This design was run with modified .lib files in place of the original ASAP7 PDK's. Gate delays, capacitances and power were changed (see the excerpt below), so these are not the results of the original ASAP7. The PDK's .lef, .gds and wire RC files are unchanged.

$ cat config.mk
export PLATFORM = asap7
export DESIGN_NAME = pfgen_stride_flat
export DESIGN_NICKNAME = d
export VERILOG_FILES = /design/src/rtl/pfgen_stride_if.sv /design/src/rtl/pfgen_stride.sv /design/src/flat_wrapper.sv
export SDC_FILE = /design/constraint.sdc
export NUM_CORES = 2
export LEC_CHECK = 0
export BUFFER_PORTS_ARGS = -buffer_cell BUFx2_ASAP7_75t_R
export CORE_MARGIN = 2.5
export CORE_UTILIZATION = 55
export CORNER = TC
export CTS_CLUSTER_DIAMETER = 5
export DETAILED_ROUTE_END_ITERATION = 10
export PLACE_DENSITY_LB_ADDON = 0.08
export SYNTH_ARGS = -nofsm -noshare
export SYNTH_HDL_FRONTEND = slang
export SYNTH_SLANG_ARGS = --single-unit
export TC_NLDM_LIB_FILES = /design/modified/asap7sc7p5t_AO_RVT_TT_nldm_211120.lib /design/modified/asap7sc7p5t_INVBUF_RVT_TT_nldm_220122.lib /design/modified/asap7sc7p5t_OA_RVT_TT_nldm_211120.lib /design/modified/asap7sc7p5t_SIMPLE_RVT_TT_nldm_211120.lib /design/modified/asap7sc7p5t_SEQ_RVT_TT_nldm_220123.lib
$ cat constraint.sdc
# times in ps, capacitances in fF
create_clock -name clk -period 4090 [get_ports clk]
set_clock_uncertainty 5 [all_clocks]
set_input_delay 204.5 -clock clk [delete_from_list [all_inputs] [get_ports clk]]
set_output_delay 204.5 -clock clk [all_outputs]
set_load 3 [all_outputs]
$ cat src/rtl/pfgen_stride_if.sv
// pfgen_stride_if: prefetch-op fluid channel from the stride generator to the prefetch engine.
interface pfgen_stride_if #(
  parameter int AW = 50,
  parameter int SW = 12
);
  logic valid;
  logic retry;
  logic [AW-1:0] laddr;
  logic [SW-1:0] stride;
  logic [3:0] count;
  modport master (output valid, laddr, stride, count, input retry);
  modport slave (input valid, laddr, stride, count, output retry);
endinterface

$ cat src/rtl/pfgen_stride.sv
// pfgen_stride: per-PC stride table that issues one prefetch op once a stride is confirmed.
module pfgen_stride #(
  parameter int ENTRIES = 16,
  parameter int PCW = 16,
  parameter int AW = 50,
  parameter int SW = 12,
  parameter int DEGREE = 4,
  parameter int THRESH = 2
) (
  input logic clk,
  input logic reset,
  input logic ldobs_valid,
  input logic [PCW-1:0] ldobs_pc,
  input logic [AW-1:0] ldobs_laddr,
  input logic flush,
  pfgen_stride_if.master pfgtopfe,
  output logic [15:0] drop_count
);
  localparam int IW = $clog2(ENTRIES);
  typedef struct packed {
    logic [AW-1:0] laddr;
    logic [SW-1:0] stride;
    logic [3:0] count;
  } op_t;
  logic [ENTRIES-1:0] v_q;
  logic [PCW-IW-1:0] tag_q [ENTRIES];
  logic [AW-1:0] last_q [ENTRIES];
  logic [SW-1:0] str_q [ENTRIES];
  logic [1:0] conf_q [ENTRIES];
  logic [IW-1:0] idx;
  logic [PCW-IW-1:0] tag;
  logic [AW-1:0] delta, str_x;
  logic [SW-1:0] str_d;
  logic [1:0] conf_d;
  logic obs, hit, same, fits, trig, load, op_valid;
  op_t op_q, op_d;
  always_comb begin
    idx = ldobs_pc[IW-1:0];
    tag = ldobs_pc[PCW-1:IW];
    obs = ldobs_valid && !flush;
    hit = v_q[idx] && tag_q[idx] == tag;
    delta = ldobs_laddr - last_q[idx];
    str_x = {{(AW-SW){str_q[idx][SW-1]}}, str_q[idx]};
    same = delta == str_x && |str_q[idx];
    fits = &delta[AW-1:SW-1] || ~|delta[AW-1:SW-1];
    conf_d = same ? (conf_q[idx] == 2'd3 ? 2'd3 : conf_q[idx] + 2'd1) : 2'd0;
    str_d = same ? str_q[idx] : fits ? delta[SW-1:0] : '0;
    trig = obs && hit && conf_d >= 2'(THRESH);
    load = trig && (!op_valid || !pfgtopfe.retry);
    op_d = '{laddr: ldobs_laddr + {{(AW-SW){str_d[SW-1]}}, str_d}, stride: str_d, count: 4'(DEGREE)};
  end
  always_ff @(posedge clk) begin
    if (reset) begin
      v_q <= '0;
      for (int i = 0; i < ENTRIES; i++) conf_q[i] <= '0;
    end else if (flush) begin
      v_q <= '0;
    end else if (ldobs_valid) begin
      v_q[idx] <= 1'b1;
      conf_q[idx] <= hit ? conf_d : 2'd0;
    end
  end
  always_ff @(posedge clk) begin
    if (obs && !reset) begin
      tag_q[idx] <= tag;
      last_q[idx] <= ldobs_laddr;
      str_q[idx] <= hit ? str_d : '0;
    end
  end
  // A trigger that cannot load can only mean the held op is being retried.
  always_ff @(posedge clk) begin
    if (reset) begin
      op_valid <= 1'b0;
      op_q <= '0;
      drop_count <= '0;
    end else begin
      if (load) begin
        op_valid <= 1'b1;
        op_q <= op_d;
      end else if (!pfgtopfe.retry) begin
        op_valid <= 1'b0;
      end
      if (trig && !load && drop_count != 16'hFFFF) drop_count <= drop_count + 16'd1;
    end
  end
  assign pfgtopfe.valid = op_valid;
  assign pfgtopfe.laddr = op_q.laddr;
  assign pfgtopfe.stride = op_q.stride;
  assign pfgtopfe.count = op_q.count;
endmodule

$ cat src/flat_wrapper.sv
// flat-port wrapper written by rule: the top's interface ports become plain ports
module pfgen_stride_flat 
#(
  parameter int ENTRIES = 16,
  parameter int PCW = 16,
  parameter int AW = 50,
  parameter int SW = 12,
  parameter int DEGREE = 4,
  parameter int THRESH = 2
)
  (clk, reset, ldobs_valid, ldobs_pc, ldobs_laddr, flush, drop_count, pfgtopfe_valid, pfgtopfe_laddr, pfgtopfe_stride, pfgtopfe_count, pfgtopfe_retry);
  pfgen_stride_if #(.AW(AW), .SW(SW)) pfgtopfe_i ();
  input logic clk;
  input logic reset;
  input logic ldobs_valid;
  input logic [PCW-1:0] ldobs_pc;
  input logic [AW-1:0] ldobs_laddr;
  input logic flush;
  output logic [15:0] drop_count;
  output wire logic [$bits(pfgtopfe_i.valid)-1:0] pfgtopfe_valid;
  output wire logic [$bits(pfgtopfe_i.laddr)-1:0] pfgtopfe_laddr;
  output wire logic [$bits(pfgtopfe_i.stride)-1:0] pfgtopfe_stride;
  output wire logic [$bits(pfgtopfe_i.count)-1:0] pfgtopfe_count;
  input wire logic [$bits(pfgtopfe_i.retry)-1:0] pfgtopfe_retry;
  assign pfgtopfe_valid = pfgtopfe_i.valid;
  assign pfgtopfe_laddr = pfgtopfe_i.laddr;
  assign pfgtopfe_stride = pfgtopfe_i.stride;
  assign pfgtopfe_count = pfgtopfe_i.count;
  assign pfgtopfe_i.retry = pfgtopfe_retry;
  pfgen_stride #(.ENTRIES(ENTRIES), .PCW(PCW), .AW(AW), .SW(SW), .DEGREE(DEGREE), .THRESH(THRESH)) u_core (.clk(clk), .reset(reset), .ldobs_valid(ldobs_valid), .ldobs_pc(ldobs_pc), .ldobs_laddr(ldobs_laddr), .flush(flush), .pfgtopfe(pfgtopfe_i), .drop_count(drop_count));
endmodule
$ cat asap7_excerpts/config.mk
# Excerpt of asap7/config.mk
# The design's config.mk overrides what is set with ?=.
export DONT_USE_CELLS          = *x1p*_ASAP7* *xp*_ASAP7*
export DONT_USE_CELLS          += SDF* ICG*
export IO_PLACER_H             ?= M4
export IO_PLACER_V             ?= M5
export MIN_ROUTING_LAYER       ?= M2
export MIN_CLK_ROUTING_LAYER   ?= M4
export MAX_ROUTING_LAYER       ?= M7
$ cat asap7_excerpts/tech.lef
# Excerpt of asap7/lef/asap7_tech_1x_201209.lef
LAYER M2
  TYPE ROUTING ;
  DIRECTION HORIZONTAL ;
  WIDTH 0.018 ;
  PITCH 0.045 0.036 ;
END M2
LAYER M3
  TYPE ROUTING ;
  DIRECTION VERTICAL ;
  PITCH 0.036 ;
  WIDTH 0.018 ;
END M3
LAYER M4
  TYPE ROUTING ;
  DIRECTION HORIZONTAL ;
  PITCH 0.048 ;
  WIDTH 0.024 ;
END M4
LAYER M5
  TYPE ROUTING ;
  DIRECTION VERTICAL ;
  PITCH 0.048 ;
  WIDTH 0.024 ;
END M5
LAYER M6
  TYPE ROUTING ;
  DIRECTION HORIZONTAL ;
  PITCH 0.064 ;
  WIDTH 0.032 ;
END M6
LAYER M7
  TYPE ROUTING ;
  DIRECTION VERTICAL ;
  PITCH 0.064 ;
  WIDTH 0.032 ;
  TYPE ROUTING ;
  DIRECTION VERTICAL ;
END M7
# Excerpt of asap7/lef/asap7sc7p5t_28_R_1x_220121a.lef
SITE asap7sc7p5t
  CLASS CORE ;
  SIZE 0.054 BY 0.270 ;
END asap7sc7p5t
$ cat asap7_excerpts/setRC.tcl
# Excerpt of asap7/setRC.tcl
# kohm/um and fF/um, for estimates until the routed wires are extracted.
set_layer_rc -layer M2 -resistance 4.62311E-02 -capacitance 1.84542E-01
set_layer_rc -layer M3 -resistance 3.63251E-02 -capacitance 1.53955E-01
set_layer_rc -layer M4 -resistance 2.03083E-02 -capacitance 1.89434E-01
set_layer_rc -layer M5 -resistance 1.93005E-02 -capacitance 1.71593E-01
set_layer_rc -layer M6 -resistance 1.18619E-02 -capacitance 1.76146E-01
set_layer_rc -layer M7 -resistance 1.25311E-02 -capacitance 1.47030E-01
set_wire_rc -signal -resistance 3.23151E-02 -capacitance 1.73323E-01
set_wire_rc -clock -resistance 5.13971E-02 -capacitance 1.44549E-01
$ cat asap7_excerpts/modified/cells.lib
/* modified .lib: these are not the original PDK's values */
/* An excerpt, not the whole library; the values are the modified ones that the flow read. It holds,
   for a selection of cell families, the type with the most instances after synthesis. Some cells of
   the worst setup path after synthesis are included. Delay tables are given for some arcs of that
   path, cut to the rows and columns near its slews and loads. Of an arc's conditions, only those
   that set its delay on the path are kept. The other tables are samples, cut to their first index
   points. All files have the units and conditions of the first. Other cells, attributes and tables
   are omitted. */
/* /design/modified/asap7sc7p5t_AO_RVT_TT_nldm_211120.lib (modified) */
library (asap7sc7p5t_AO_RVT_TT_nldm_211120) {
  delay_model : table_lookup;
  capacitive_load_unit (1,ff);
  leakage_power_unit : "1pW";
  time_unit : "1ps";
  voltage_unit : "1V";
  input_threshold_pct_fall : 50;
  input_threshold_pct_rise : 50;
  nom_voltage : 0.7;
  output_threshold_pct_fall : 50;
  output_threshold_pct_rise : 50;
  slew_lower_threshold_pct_fall : 10;
  slew_lower_threshold_pct_rise : 10;
  slew_upper_threshold_pct_fall : 90;
  slew_upper_threshold_pct_rise : 90;
  lu_table_template (delay_template_7x7_x1) {
    variable_1 : input_net_transition;
    variable_2 : total_output_net_capacitance;
  }
  power_lut_template (power_template_7x7_x1) {
    variable_1 : input_transition_time;
    variable_2 : total_output_net_capacitance;
  }
  cell (AO21x1_ASAP7_75t_R) {
    area : 0.08748;
    leakage_power () {
      value : 157.733;
    }
    pin (Y) {
      direction : output;
      function : "(A1 * A2) + (B)";
      max_capacitance : 46.08;
      timing () {
        related_pin : "A2";
        timing_sense : positive_unate;
        timing_type : combinational;
        cell_fall (delay_template_7x7_x1) {
          index_1 ("10, 20");
          index_2 ("0.72, 1.44, 2.88");
          values ( \
            "31.7006, 36.412, 44.4085", \
            "36.4082, 41.1066, 49.2459" \
          );
        }
      }
      internal_power () {
        related_pin : "B";
        when : "(!A1 * !A2)";
        rise_power (power_template_7x7_x1) {
          index_1 ("5, 10");
          index_2 ("0.72, 1.44");
          values ( \
            "0.0980398, 0.101972", \
            "0.0940046, 0.0977149" \
          );
        }
      }
    }
    pin (A1) {
      direction : input;
      capacitance : 0.683911;
      rise_capacitance : 0.683911;
      fall_capacitance : 0.673399;
    }
    pin (A2) {
      direction : input;
      capacitance : 0.701125;
      rise_capacitance : 0.701125;
      fall_capacitance : 0.70062;
    }
    pin (B) {
      direction : input;
      capacitance : 0.702007;
      rise_capacitance : 0.694347;
      fall_capacitance : 0.702007;
    }
  }
}
/* /design/modified/asap7sc7p5t_INVBUF_RVT_TT_nldm_220122.lib (modified) */
library (asap7sc7p5t_INVBUF_RVT_TT_nldm_211120) {
  lu_table_template (delay_template_7x7_x1) {
    variable_1 : input_net_transition;
    variable_2 : total_output_net_capacitance;
  }
  cell (BUFx12f_ASAP7_75t_R) {
    area : 0.26244;
    pin (Y) {
      direction : output;
      function : "A";
      max_capacitance : 368.64;
      timing () {
        related_pin : "A";
        timing_sense : positive_unate;
        timing_type : combinational;
        cell_rise (delay_template_7x7_x1) {
          index_1 ("5, 10");
          index_2 ("11.52, 23.04");
          values ( \
            "28.2626, 35.4123", \
            "31.0797, 38.2371" \
          );
        }
      }
    }
    pin (A) {
      direction : input;
      capacitance : 2.06173;
      rise_capacitance : 2.06173;
      fall_capacitance : 2.06044;
    }
  }
  cell (BUFx2_ASAP7_75t_R) {
    area : 0.0729;
    leakage_power () {
      value : 145.976;
    }
    pin (Y) {
      direction : output;
      function : "A";
      max_capacitance : 92.16;
    }
    pin (A) {
      direction : input;
      capacitance : 0.470166;
      rise_capacitance : 0.470166;
      fall_capacitance : 0.470122;
    }
  }
  cell (INVx1_ASAP7_75t_R) {
    area : 0.04374;
    leakage_power () {
      value : 50.1356;
    }
    pin (Y) {
      direction : output;
      function : "!A";
      max_capacitance : 46.08;
      timing () {
        related_pin : "A";
        timing_sense : negative_unate;
        timing_type : combinational;
        cell_fall (delay_template_7x7_x1) {
          index_1 ("40, 80");
          index_2 ("0.72, 1.44, 2.88");
          values ( \
            "12.7382, 17.1097, 23.5999", \
            "16.6632, 22.7692, 31.8687" \
          );
        }
      }
    }
    pin (A) {
      direction : input;
      capacitance : 0.595131;
      rise_capacitance : 0.595131;
      fall_capacitance : 0.594861;
    }
  }
}
/* /design/modified/asap7sc7p5t_OA_RVT_TT_nldm_211120.lib (modified) */
library (asap7sc7p5t_OA_RVT_TT_nldm_211120) {
  lu_table_template (delay_template_7x7_x1) {
    variable_1 : input_net_transition;
    variable_2 : total_output_net_capacitance;
  }
  cell (OA21x2_ASAP7_75t_R) {
    area : 0.10206;
    leakage_power () {
      value : 170.709;
    }
    pin (Y) {
      direction : output;
      function : "(A1 * B) + (A2 * B)";
      max_capacitance : 92.16;
    }
    pin (A1) {
      direction : input;
      capacitance : 0.715542;
      rise_capacitance : 0.705817;
      fall_capacitance : 0.715542;
    }
    pin (A2) {
      direction : input;
      capacitance : 0.754509;
      rise_capacitance : 0.753262;
      fall_capacitance : 0.754509;
    }
    pin (B) {
      direction : input;
      capacitance : 0.738724;
      rise_capacitance : 0.738724;
      fall_capacitance : 0.728993;
    }
  }
  cell (OAI21x1_ASAP7_75t_R) {
    area : 0.11664;
    pin (Y) {
      direction : output;
      function : "(!A1 * !A2) + (!B)";
      max_capacitance : 46.08;
      timing () {
        related_pin : "A2";
        timing_sense : negative_unate;
        timing_type : combinational;
        cell_fall (delay_template_7x7_x1) {
          index_1 ("20, 40");
          index_2 ("0.72, 1.44, 2.88");
          values ( \
            "17.1234, 20.7871, 27.4927", \
            "21.6556, 26.0813, 33.8423" \
          );
        }
      }
    }
    pin (A1) {
      direction : input;
      capacitance : 1.435;
      rise_capacitance : 1.435;
      fall_capacitance : 1.41519;
    }
    pin (A2) {
      direction : input;
      capacitance : 1.22872;
      rise_capacitance : 1.22872;
      fall_capacitance : 1.22862;
    }
    pin (B) {
      direction : input;
      capacitance : 1.61339;
      rise_capacitance : 1.61063;
      fall_capacitance : 1.61339;
    }
  }
}
/* /design/modified/asap7sc7p5t_SIMPLE_RVT_TT_nldm_211120.lib (modified) */
library (asap7sc7p5t_SIMPLE_RVT_TT_nldm_211120) {
  lu_table_template (delay_template_7x7_x1) {
    variable_1 : input_net_transition;
    variable_2 : total_output_net_capacitance;
  }
  power_lut_template (power_template_7x7_x1) {
    variable_1 : input_transition_time;
    variable_2 : total_output_net_capacitance;
  }
  cell (AND2x2_ASAP7_75t_R) {
    area : 0.08748;
    leakage_power () {
      value : 179.743;
    }
    pin (Y) {
      direction : output;
      function : "(A * B)";
      max_capacitance : 92.16;
      timing () {
        related_pin : "B";
        timing_sense : positive_unate;
        timing_type : combinational;
        cell_fall (delay_template_7x7_x1) {
          index_1 ("10, 20, 40");
          index_2 ("1.44, 2.88");
          values ( \
            "26.4933, 30.4762", \
            "31.1968, 35.1538", \
            "39.4657, 43.5601" \
          );
        }
      }
    }
    pin (A) {
      direction : input;
      capacitance : 0.483326;
      rise_capacitance : 0.483326;
      fall_capacitance : 0.470103;
    }
    pin (B) {
      direction : input;
      capacitance : 0.526322;
      rise_capacitance : 0.526025;
      fall_capacitance : 0.526322;
    }
  }
  cell (MAJx2_ASAP7_75t_R) {
    area : 0.13122;
    leakage_power () {
      value : 175.01;
    }
    pin (Y) {
      direction : output;
      function : "(A * B) + (A * C) + (B * C)";
      max_capacitance : 92.16;
      timing () {
        related_pin : "B";
        timing_sense : positive_unate;
        timing_type : combinational;
        when : "(!A * C)";
        cell_rise (delay_template_7x7_x1) {
          index_1 ("40, 80, 160");
          index_2 ("1.44, 2.88");
          values ( \
            "34.8552, 38.5022", \
            "42.9026, 46.7365", \
            "54.1386, 58.1311" \
          );
        }
      }
    }
    pin (A) {
      direction : input;
      capacitance : 0.53188;
      rise_capacitance : 0.531556;
      fall_capacitance : 0.53188;
    }
    pin (B) {
      direction : input;
      capacitance : 1.00366;
      rise_capacitance : 0.995705;
      fall_capacitance : 1.00366;
    }
    pin (C) {
      direction : input;
      capacitance : 0.853519;
      rise_capacitance : 0.853519;
      fall_capacitance : 0.852778;
    }
  }
  cell (NAND2x1_ASAP7_75t_R) {
    area : 0.08748;
    leakage_power () {
      value : 106.746;
    }
    pin (Y) {
      direction : output;
      function : "(!A) + (!B)";
      max_capacitance : 46.08;
      timing () {
        related_pin : "B";
        timing_sense : negative_unate;
        timing_type : combinational;
        cell_fall (delay_template_7x7_x1) {
          index_1 ("40, 80");
          index_2 ("0.72, 1.44");
          values ( \
            "21.033, 27.5457", \
            "26.0492, 34.8623" \
          );
        }
      }
      internal_power () {
        related_pin : "B";
        rise_power (power_template_7x7_x1) {
          index_1 ("5, 10, 20");
          index_2 ("0.72, 1.44, 2.88");
          values ( \
            "0.234613, 0.243946, 0.251505", \
            "0.225383, 0.232695, 0.241153", \
            "0.216252, 0.221816, 0.230244" \
          );
        }
      }
    }
    pin (A) {
      direction : input;
      capacitance : 1.00008;
      rise_capacitance : 1.00008;
      fall_capacitance : 0.963511;
    }
    pin (B) {
      direction : input;
      capacitance : 1.00023;
      rise_capacitance : 0.998731;
      fall_capacitance : 1.00023;
    }
  }
  cell (NOR2x1_ASAP7_75t_R) {
    area : 0.08748;
    leakage_power () {
      value : 65.6502;
    }
    pin (Y) {
      direction : output;
      function : "(!A * !B)";
      max_capacitance : 46.08;
      timing () {
        related_pin : "A";
        timing_sense : negative_unate;
        timing_type : combinational;
        cell_rise (delay_template_7x7_x1) {
          index_1 ("5, 10");
          index_2 ("0.72, 1.44");
          values ( \
            "12.4398, 16.2004", \
            "14.4552, 18.2454" \
          );
        }
      }
    }
    pin (A) {
      direction : input;
      capacitance : 1.17159;
      rise_capacitance : 1.12758;
      fall_capacitance : 1.17159;
    }
    pin (B) {
      direction : input;
      capacitance : 1.1901;
      rise_capacitance : 1.1901;
      fall_capacitance : 1.18721;
    }
  }
  cell (OR2x2_ASAP7_75t_R) {
    area : 0.08748;
    pin (Y) {
      direction : output;
      function : "(A) + (B)";
      max_capacitance : 92.16;
      timing () {
        related_pin : "B";
        timing_sense : positive_unate;
        timing_type : combinational;
        cell_rise (delay_template_7x7_x1) {
          index_1 ("20, 40");
          index_2 ("1.44, 2.88, 5.76");
          values ( \
            "38.2969, 43.9175, 54.0415", \
            "47.6065, 53.3471, 63.5749" \
          );
        }
      }
    }
    pin (A) {
      direction : input;
      capacitance : 0.476314;
      rise_capacitance : 0.465731;
      fall_capacitance : 0.476314;
    }
    pin (B) {
      direction : input;
      capacitance : 0.489518;
      rise_capacitance : 0.489518;
      fall_capacitance : 0.488385;
    }
  }
  cell (OR3x1_ASAP7_75t_R) {
    area : 0.08748;
    leakage_power () {
      value : 111.629;
    }
    pin (Y) {
      direction : output;
      function : "(A) + (B) + (C)";
      max_capacitance : 46.08;
    }
    pin (A) {
      direction : input;
      capacitance : 0.556018;
      rise_capacitance : 0.556018;
      fall_capacitance : 0.554047;
    }
    pin (B) {
      direction : input;
      capacitance : 0.519878;
      rise_capacitance : 0.509238;
      fall_capacitance : 0.519878;
    }
    pin (C) {
      direction : input;
      capacitance : 0.520147;
      rise_capacitance : 0.508515;
      fall_capacitance : 0.520147;
    }
  }
  cell (TIELOx1_ASAP7_75t_R) {
    area : 0.04374;
    leakage_power () {
      value : 1.49003;
    }
    pin (L) {
      direction : output;
      function : "0";
    }
  }
  cell (XNOR2x2_ASAP7_75t_R) {
    area : 0.16038;
    leakage_power () {
      value : 177.403;
    }
    pin (Y) {
      direction : output;
      function : "(A * B) + (!A * !B)";
      max_capacitance : 92.16;
      timing () {
        related_pin : "A";
        timing_sense : negative_unate;
        timing_type : combinational;
        when : "!B";
        cell_fall (delay_template_7x7_x1) {
          index_1 ("20, 40");
          index_2 ("1.44, 2.88, 5.76");
          values ( \
            "65.902, 72.0849, 82.2216", \
            "73.8725, 80.0636, 90.2133" \
          );
        }
      }
    }
    pin (A) {
      direction : input;
      capacitance : 0.943475;
      rise_capacitance : 0.939341;
      fall_capacitance : 0.943475;
    }
    pin (B) {
      direction : input;
      capacitance : 0.912138;
      rise_capacitance : 0.912138;
      fall_capacitance : 0.810697;
    }
  }
}
/* /design/modified/asap7sc7p5t_SEQ_RVT_TT_nldm_220123.lib (modified) */
library (asap7sc7p5t_SEQ_RVT_TT_nldm_220123) {
  lu_table_template (delay_template_7x7) {
    variable_1 : input_net_transition;
    variable_2 : total_output_net_capacitance;
  }
  power_lut_template (passive_power_template_7x1) {
    variable_1 : input_transition_time;
  }
  cell (DFFHQNx1_ASAP7_75t_R) {
    area : 0.2916;
    leakage_power () {
      value : 181.492;
    }
    pin (QN) {
      direction : output;
      function : "IQN";
      max_capacitance : 46.08;
      timing () {
        related_pin : "CLK";
        timing_sense : non_unate;
        timing_type : rising_edge;
        cell_rise (delay_template_7x7) {
          index_1 ("5, 10");
          index_2 ("0.72, 1.44");
          values ( \
            "52.043, 57.4519", \
            "53.9585, 59.3736" \
          );
        }
      }
    }
    pin (CLK) {
      direction : input;
      capacitance : 0.607662;
      rise_capacitance : 0.607318;
      fall_capacitance : 0.607662;
      internal_power () {
        when : "(!D * !QN)";
        fall_power (passive_power_template_7x1) {
          index_1 ("5, 10, 20");
          values ( \
            "0.717296, 0.713006, 0.705632" \
          );
        }
      }
    }
    pin (D) {
      direction : input;
      capacitance : 0.715292;
      rise_capacitance : 0.715292;
      fall_capacitance : 0.711304;
    }
    ff (IQN,IQNN) {
      clocked_on : "CLK";
      next_state : "!D";
    }
  }
}
The following results are with the modified .lib, not the original.
Word-level counts from Yosys, hierarchy flattened:

Memories as Yosys holds them, arrays and structs flattened.
Cells that the tools add are included.

* bits of input ports: 71
* logic and storage cells: 69
* bits in registers: 96
* bits in writable memories: 1216
* memories: 4

* $add $sub $neg: 4
* reduce and logical (&&, ||, !) cells: 23
* multiplexer cells: 23
* $lt $le $gt $ge: 3
* bitwise logic cells: 1
* equal/unequal tests: 5

Memory list
* u_core.last_q: depth 16, width 50, rd ports 1, clocked after Yosys merged registers in 0, write ports 1, line pfgen_stride.sv:27 `logic [AW-1:0] last_q [ENTRIES];`
* u_core.str_q: depth 16, width 12, rd ports 1, clocked after Yosys merged registers in 0, write ports 1, line pfgen_stride.sv:28 `logic [SW-1:0] str_q [ENTRIES];`
* u_core.tag_q: depth 16, width 12, rd ports 1, clocked after Yosys merged registers in 0, write ports 1, line pfgen_stride.sv:26 `logic [PCW-IW-1:0] tag_q [ENTRIES];`
* u_core.conf_q: depth 16, width 2, rd ports 1, clocked after Yosys merged registers in 0, write ports 16, line pfgen_stride.sv:29 `logic [1:0] conf_q [ENTRIES];`

Operators with widths (count)
* 50-bit adder: 1
* 50-bit == test: 1
* 50-bit subtractor: 1
* 39-bit AND reduction: 1
* 39-bit OR reduction: 1
* 12-bit 2-to-1 mux: 3
* 16-bit by 1-bit adder with 16-bit output, second input constant: 1
* 16-bit != test, second input constant: 1
* 16-bit bitwise OR: 1
* 1-bit 2-to-1 mux: 13
* 12-bit == test: 1
* 12-bit OR reduction: 1
* 1-bit logical AND: 10
* 2-bit 2-to-1 mux: 4
* 1-bit logical NOT: 6
* 4-bit by 5-bit < comparator with 1-bit output, second input constant: 1
* 1-bit binary-select mux with 4-bit select: 1
* 1-bit demux with 4-bit select: 1
* 4-bit by 1-bit greater-or-equal comparator with 1-bit output, second input constant: 1
* 4-bit 2-to-1 mux: 1
* 2-bit OR reduction: 2
* 2-bit by 1-bit adder with 2-bit output, second input constant: 1
* 2-bit == test, second input constant: 1
* 2-bit greater-or-equal comparator, second input constant: 1
* 2 further kinds: 3

Longest topological paths before layout:

An unclocked memory read counts as a cell.

* word-level depth: 11
* mapped depth: 38
* gate-level depth less buffers: 32

Worst setup path after synthesis:

Ideal clock, no wire load.

* path type: input to register
* start: input ldobs_pc[1]
* end: register u_core.op_q (netlist bit u_core.pfgtopfe.laddr[34])
* slack: 2033.3 ps
* stages on the path: 37
* data arrival time: 2044.7 ps
* library setup time: 7.0 ps
* data required time: 4078.0 ps
* path through: BUFx12f -> BUFx6f -> BUFx2 -> NAND2x1 -> OA211x2 -> OR3x1 -> OA211x2 -> OR2x2 -> FAx1 -> INVx1 -> AND2x2 -> AO221x1 -> AO33x2 -> OA211x2 -> OA21x2 -> OA211x2 -> XNOR2x1 -> OR5x1 -> OR5x1 -> OR5x1 -> OR3x1 -> NAND2x1 -> BUFx3 -> BUFx2 -> NAND2x1 -> FAx1 -> MAJx2 -> OA22x2 -> OAI21x1 -> OAI21x1 -> AND3x1 -> OR2x2 -> AO221x1 -> AO32x1 -> XNOR2x2 -> AO21x1 -> AND2x2

* longest elaborated chain between the ends: 8
* elaborated cells between the ends (all ways): 27
* those cells by class: add/sub: 3; order compare: 1; eq/ne: 3; mux: 6; reduce/logical: 10; memory: 4

RTL lines
* from (decl): line flat_wrapper.sv:16 `input logic [PCW-1:0] ldobs_pc;`
* memory 16 x 50 bit
* 50-bit subtractor: line pfgen_stride.sv:42 `delta = ldobs_laddr - last_q[idx];`
* 39-bit OR reduction / 50-bit == test (equally long branches): line pfgen_stride.sv:45, pfgen_stride.sv:44
* 1-bit logical NOT / 1-bit logical AND (equally long branches): line pfgen_stride.sv:45, pfgen_stride.sv:44
* 1-bit logical OR / 2-bit 2-to-1 mux (equally long branches): line pfgen_stride.sv:45, pfgen_stride.sv:46
* 12-bit 2-to-1 mux / 2-bit greater-or-equal comparator (equally long branches): line pfgen_stride.sv:47, pfgen_stride.sv:48
* 12-bit 2-to-1 mux / 1-bit logical AND (equally long branches): line pfgen_stride.sv:47, pfgen_stride.sv:48
* 50-bit adder / 1-bit logical AND (equally long branches): line pfgen_stride.sv:50, pfgen_stride.sv:49
* to (signal assigned): line pfgen_stride.sv:79 `op_q <= op_d;`
* to (decl): line pfgen_stride.sv:36 `op_t op_q, op_d;`

Parallel ways exist; a longest one is shown, timed or not. The select of a mux whose other input is x is not followed.
A chain may end at the register's enable or synchronous reset.

Worst setup path after layout:

* start: input ldobs_pc[0]
* end: register u_core.op_q (netlist bit u_core.pfgtopfe.laddr[48])

The elaborated chain is that of the path after synthesis.

Use of the excerpt's cells after synthesis:

Cells by type
* DFFHQNx1: count 1312, total area 382.579 um2
* AO21x1: count 1087, total area 95.091 um2
* NAND2x1: count 1057, total area 92.466 um2
* NOR2x1: count 695, total area 60.799 um2
* BUFx2: count 663, total area 48.333 um2
* INVx1: count 595, total area 26.025 um2
* OA21x2: count 561, total area 57.256 um2
* AND2x2: count 456, total area 39.891 um2
* OR3x1: count 245, total area 21.433 um2
* XNOR2x2: count 169, total area 27.104 um2
* OAI21x1: count 112, total area 13.064 um2
* OR2x2: count 102, total area 8.923 um2
* MAJx2: count 46, total area 6.036 um2
* BUFx12f: count 4, total area 1.050 um2
* TIELOx1: count 1, total area 0.044 um2
* types not in the excerpt (40): count 1372, total area 171.694 um2
* all cells: count 8477, total area 1051.787 um2

Cell delays on the worst setup path before layout:

Ideal clock, no wire load.

* path type: input to register
* arrival at the input port: 204.5 ps

Arcs
* BUFx12f: timing arc A->Y, edge in and out rise->rise, input transition 0.0 ps, output load 11.56 fF, cell delay 25.5 ps, output arrival 230.0 ps
* BUFx6f: timing arc A->Y, edge in and out rise->rise, input transition 22.2 ps, output load 8.45 fF, cell delay 39.2 ps, output arrival 269.2 ps
* BUFx2: timing arc A->Y, edge in and out rise->rise, input transition 26.8 ps, output load 8.52 fF, cell delay 61.9 ps, output arrival 331.2 ps
* NAND2x1: timing arc B->Y, edge in and out rise->fall, input transition 65.1 ps, output load 0.50 fF, cell delay 21.8 ps, output arrival 352.9 ps
* OA211x2: timing arc B->Y, edge in and out fall->fall, input transition 27.5 ps, output load 0.52 fF, cell delay 62.3 ps, output arrival 415.2 ps
* OR3x1: timing arc C->Y, edge in and out fall->fall, input transition 19.2 ps, output load 1.24 fF, cell delay 56.1 ps, output arrival 471.3 ps
* OA211x2: timing arc C->Y, edge in and out fall->fall, input transition 26.7 ps, output load 1.63 fF, cell delay 69.7 ps, output arrival 540.9 ps
* OR2x2: timing arc B->Y, edge in and out fall->fall, input transition 25.0 ps, output load 1.78 fF, cell delay 49.5 ps, output arrival 590.4 ps
* FAx1: timing arc B->CON, edge in and out fall->rise, input transition 21.0 ps, output load 1.54 fF, cell delay 32.1 ps, output arrival 622.5 ps
* INVx1: timing arc A->Y, edge in and out rise->fall, input transition 49.3 ps, output load 2.16 fF, cell delay 22.0 ps, output arrival 644.5 ps
* AND2x2: timing arc B->Y, edge in and out fall->fall, input transition 24.6 ps, output load 0.64 fF, cell delay 30.9 ps, output arrival 675.4 ps
* AO221x1: timing arc B1->Y, edge in and out fall->fall, input transition 11.2 ps, output load 0.59 fF, cell delay 43.4 ps, output arrival 718.8 ps
* (+13 left out)
* FAx1: timing arc B->CON, edge in and out fall->rise, input transition 58.6 ps, output load 1.91 fF, cell delay 46.7 ps, output arrival 1616.6 ps
* MAJx2: timing arc B->Y, edge in and out rise->rise, input transition 60.3 ps, output load 0.72 fF, cell delay 37.1 ps, output arrival 1653.7 ps
* OA22x2: timing arc B2->Y, edge in and out rise->rise, input transition 10.8 ps, output load 2.14 fF, cell delay 38.7 ps, output arrival 1692.3 ps
* OAI21x1: timing arc A2->Y, edge in and out rise->fall, input transition 24.5 ps, output load 2.58 fF, cell delay 27.5 ps, output arrival 1719.8 ps
* OAI21x1: timing arc A2->Y, edge in and out fall->rise, input transition 37.9 ps, output load 0.55 fF, cell delay 25.5 ps, output arrival 1745.3 ps
* AND3x1: timing arc B->Y, edge in and out rise->rise, input transition 32.5 ps, output load 1.72 fF, cell delay 43.3 ps, output arrival 1788.6 ps
* OR2x2: timing arc B->Y, edge in and out rise->rise, input transition 27.9 ps, output load 1.51 fF, cell delay 42.2 ps, output arrival 1830.9 ps
* AO221x1: timing arc A1->Y, edge in and out rise->rise, input transition 19.5 ps, output load 0.57 fF, cell delay 46.7 ps, output arrival 1877.6 ps
* AO32x1: timing arc A3->Y, edge in and out rise->rise, input transition 19.7 ps, output load 0.94 fF, cell delay 41.9 ps, output arrival 1919.5 ps
* XNOR2x2: timing arc A->Y, edge in and out rise->fall, input transition 25.8 ps, output load 0.70 fF, cell delay 65.0 ps, output arrival 1984.6 ps
* AO21x1: timing arc A2->Y, edge in and out fall->fall, input transition 16.3 ps, output load 0.53 fF, cell delay 33.4 ps, output arrival 2017.9 ps
* AND2x2: timing arc B->Y, edge in and out fall->fall, input transition 14.9 ps, output load 0.71 fF, cell delay 26.8 ps, output arrival 2044.7 ps

* data arrival time: 2044.7 ps
* data required time: 4078.0 ps
* slack: 2033.3 ps

The following results are with the modified .lib, not the original.
==> results_dict.tcl <==
set metrics [dict create \
    pwr_density_cell_mw_per_mm2 1440 \
    die_area_mm2 0.00237 \
    startpoint "ldobs_pc[0]" \
    p_leak_nw 1030 \
    tns_ps 0 \
    worstRegToRegCells 31 \
    insertion_delay_ps 194 \
    ff_latch_area_um2 383 \
    die_w_um 48.7 \
    synth_area_mm2 0.00105 \
    grt_pass1_vias 66100 \
    fillerInstances 9775 \
    synth_top_flop_cell "DFFHQNx1" \
    synth_seq_area_share 0.364 \
    num_antenna_cells 0 \
    critPathArrivalTime_ps 2840 \
    ir_drop_mv 1.04 \
    final_hold_viol_count 0 \
    drive_above_1_share 0.314 \
    mostFrequentLayoutCells "1,312 x DFFHQNx1, 1,086 x AO21x1, 1,057 x NAND2x1" \
    overflow 0 \
    slew_violations 0 \
    final_common_cell "DFFHQNx1" \
    ys_types 55 \
    cts_resized 0 \
    path_clk_slew_ps 20 \
    max_cap_viol_count 0 \
    worstPathRequired_ps 4252 \
    crit_path_end_kind "flip-flop" \
    postSynthCellCount 8477 \
    io_pins 154 \
    drtAntennaViolNets 0 \
    first_iter_violations 1837 \
    wl_per_cell_um 3.25 \
    slowest_delay_ps 201 \
    critPathLaunchType "input port" \
    layout.nets 8292 \
    die_y_um 48.7 \
    fp-row-count 161 \
    cts_hold_buf 0 \
    place.gp.congestion 0.632 \
    worstPathMaxFanout 58 \
    power_w 0.00164 \
    wl_um 28500 \
    reg2reg_to "u_core.pfgtopfe.laddr[48]$_SDFFE_PP0P_" \
    grt_util_all_layers 0.138 \
    drc_errors 0 \
    yosys_warnings 1 \
    vias 77500 \
    cts_tree "done" \
    port_buffers 150 \
    min_path_type "flip-flop to flip-flop" \
    dp_hpwl_um 18300 \
    grt_max_degree 78 \
    cts_buffers 177 \
    clock_path_buffers 3 \
    setup_viol 0 \
    clkSinkCount 1312 \
    critPathCapture "u_core.pfgtopfe.laddr[48]$_SDFFE_PP0P_" \
    reg2reg_from "u_core.last_q[14][0]$_DFFE_PP_" \
    avgSynthCellArea_um2 0.124 \
    cts_setup_buffers 0 \
    initial_core_util 0.554 \
    firstDrtPassIters 5 \
    coreArea_mm2 0.00190 \
    min_path_cells 1 \
    relSlewSlack 0.0493 \
    rsz0062_at_grt "no" \
    synth-seq-cells 1312 \
    cts-root-buf "BUFx16f" \
    crit_slowest_cell "NAND2x1" \
    async_flop_share 0 \
    multiInputGateArea_um2 584 \
    post-route-min-period_ps 2678 \
    r2r_setup_slack_ps 1901 \
    htreeDepth 4 \
    status "finished, final reports clean" \
    area_growth_pct 8.30 \
    worstMarginPinSlew_ps 304 \
    critPathKind "input port to flip-flop" \
    grt_pass1_wl_um 40800 \
    finalCritPeriodShare 0.655 \
    via_per_inst 8.84 \
    clock.fmax_ghz 0.373 \
]
==> worst min path at each step <==
| stage | slack, ps | endpoint | startpoint |
|---|---|---|---|
| final | 62 | u_core.v_q[0]$_SDFFE_PP0P_ | u_core.v_q[0]$_SDFFE_PP0P_ |
| after detailed placement | 63 | u_core.v_q[0]$_SDFFE_PP0P_ | u_core.v_q[0]$_SDFFE_PP0P_ |
| after global routing | 65 | u_core.pfgtopfe.laddr[49]$_SDFFE_PP0P_ | u_core.pfgtopfe.laddr[49]$_SDFFE_PP0P_ |
| after CTS | 63 | u_core.v_q[0]$_SDFFE_PP0P_ | u_core.v_q[0]$_SDFFE_PP0P_ |
| after global placement | 62 | u_core.v_q[0]$_SDFFE_PP0P_ | u_core.v_q[0]$_SDFFE_PP0P_ |
| after floorplan | 61 | u_core.pfgtopfe.laddr[46]$_SDFFE_PP0P_ | u_core.pfgtopfe.laddr[46]$_SDFFE_PP0P_ |
==> layer usage <==
| layer | vias up | routed length, um | global-route usage |
|---|---|---|---|
| M5 | 14 | 716 | 0.0236 |
| M7 | - | 20 | 0.000859 |
| M4 | 603 | 3480 | 0.0381 |
| M1 | 28300 | - | - |
| M2 | 43200 | 10600 | 0.325 |
| M6 | 2 | 33 | 0.000435 |
| M3 | 5391 | 13600 | 0.282 |
==> flip-flops by register name (all words and copies together), names as in the netlist <==
register / count
u_core.v_q: 16
u_core.str_q: 192
u_core.tag_q: 192
u_core.pfgtopfe.valid: 1
u_core.last_q: 800
u_core.pfgtopfe.laddr: 50
u_core.drop_count: 16
u_core.pfgtopfe.stride: 12
u_core.conf_q: 32
u_core.pfgtopfe.count: 1
==> cell families after synthesis <==
logic type | share of synthesized area
other | 0.0000416
and+or+nand+nor | 0.257
xor gates and xnor gates | 0.0299
DFF | 0.364
adders and majority gates | 0.00613
AOI/OAI and AO/OA | 0.263
buffers and inverters | 0.0808
==> per-stage QoR <==
stage	util	setup WS, ps	instance area, um^2	hold slack (ps)	instances
final	0.600	1412	1140	62.5	8772
after global routing	0.600	1372	1140	64.7	8772
after CTS	0.600	1460	1140	62.9	8772
after detailed placement	0.545	1269	1030	62.6	8443
after global placement	0.545	1281	1030	62.1	8443
after floorplan	-	2033	1050	60.7	8479
==> critical path, delay by kind of cell <==
kind / cells / cell delay [ps]
xor gates and xnor gates: 2 / 147
adders and majority gates: 1 / 33
and+or+nand+nor: 8 / 620
AOI/OAI and AO/OA: 16 / 1086
buffers and inverters: 7 / 644
==> synth_stat cells (14+ instances only) <==
library cell / count / area [um^2]
BUFx4f: 14 / 1.63
OA21x2: 561 / 57.3
OAI22x1: 60 / 8.75
AO211x2: 46 / 10.7
AOI211x1: 20 / 3.50
OA33x2: 35 / 5.10
MAJx2: 46 / 6.04
XNOR2x2: 169 / 27.1
DFFHQNx1: 1312 / 383
OR4x1: 86 / 8.78
BUFx3: 66 / 5.77
AO21x1: 1087 / 95.1
OR5x1: 29 / 3.38
AO221x1: 28 / 4.08
BUFx2: 663 / 48.3
AND4x1: 91 / 9.29
AND5x1: 21 / 2.45
AO33x2: 52 / 7.58
OAI21x1: 112 / 13.1
AOI21x1: 49 / 5.72
AND2x2: 456 / 39.9
OR2x2: 102 / 8.92
OA211x2: 458 / 53.4
INVx1: 595 / 26.0
NAND3x1: 38 / 6.09
XOR2x2: 23 / 3.69
AO32x1: 21 / 2.45
NOR2x1: 695 / 60.8
NOR3x1: 29 / 4.65
NAND2x1: 1057 / 92.5
OR3x1: 245 / 21.4
AND3x1: 126 / 11.0
==> layout make-up <==
| type | count | share of cell area |
|---|---|---|
| Multi-Input combinational cell | 5806 | 0.513 |
| Sequential cell | 1312 | 0.336 |
| Clock buffer | 178 | 0.0682 |
| Timing Repair Buffer | 323 | 0.0257 |
| Clock inverter | 151 | 0.0238 |
| Inverter | 596 | 0.0230 |
| Tap cell | 403 | 0.0103 |
| Tie cell | 3 | 0.000115 |
==> power by group <==
part / internal (W) / leakage (nW) / switching, W
clock network: 0.000472 / 156 / 0.000232
logic: 0.000156 / 638 / 0.000136
registers: 0.000599 / 232 / 0.0000492
Power figures use the tool's default switching activity.
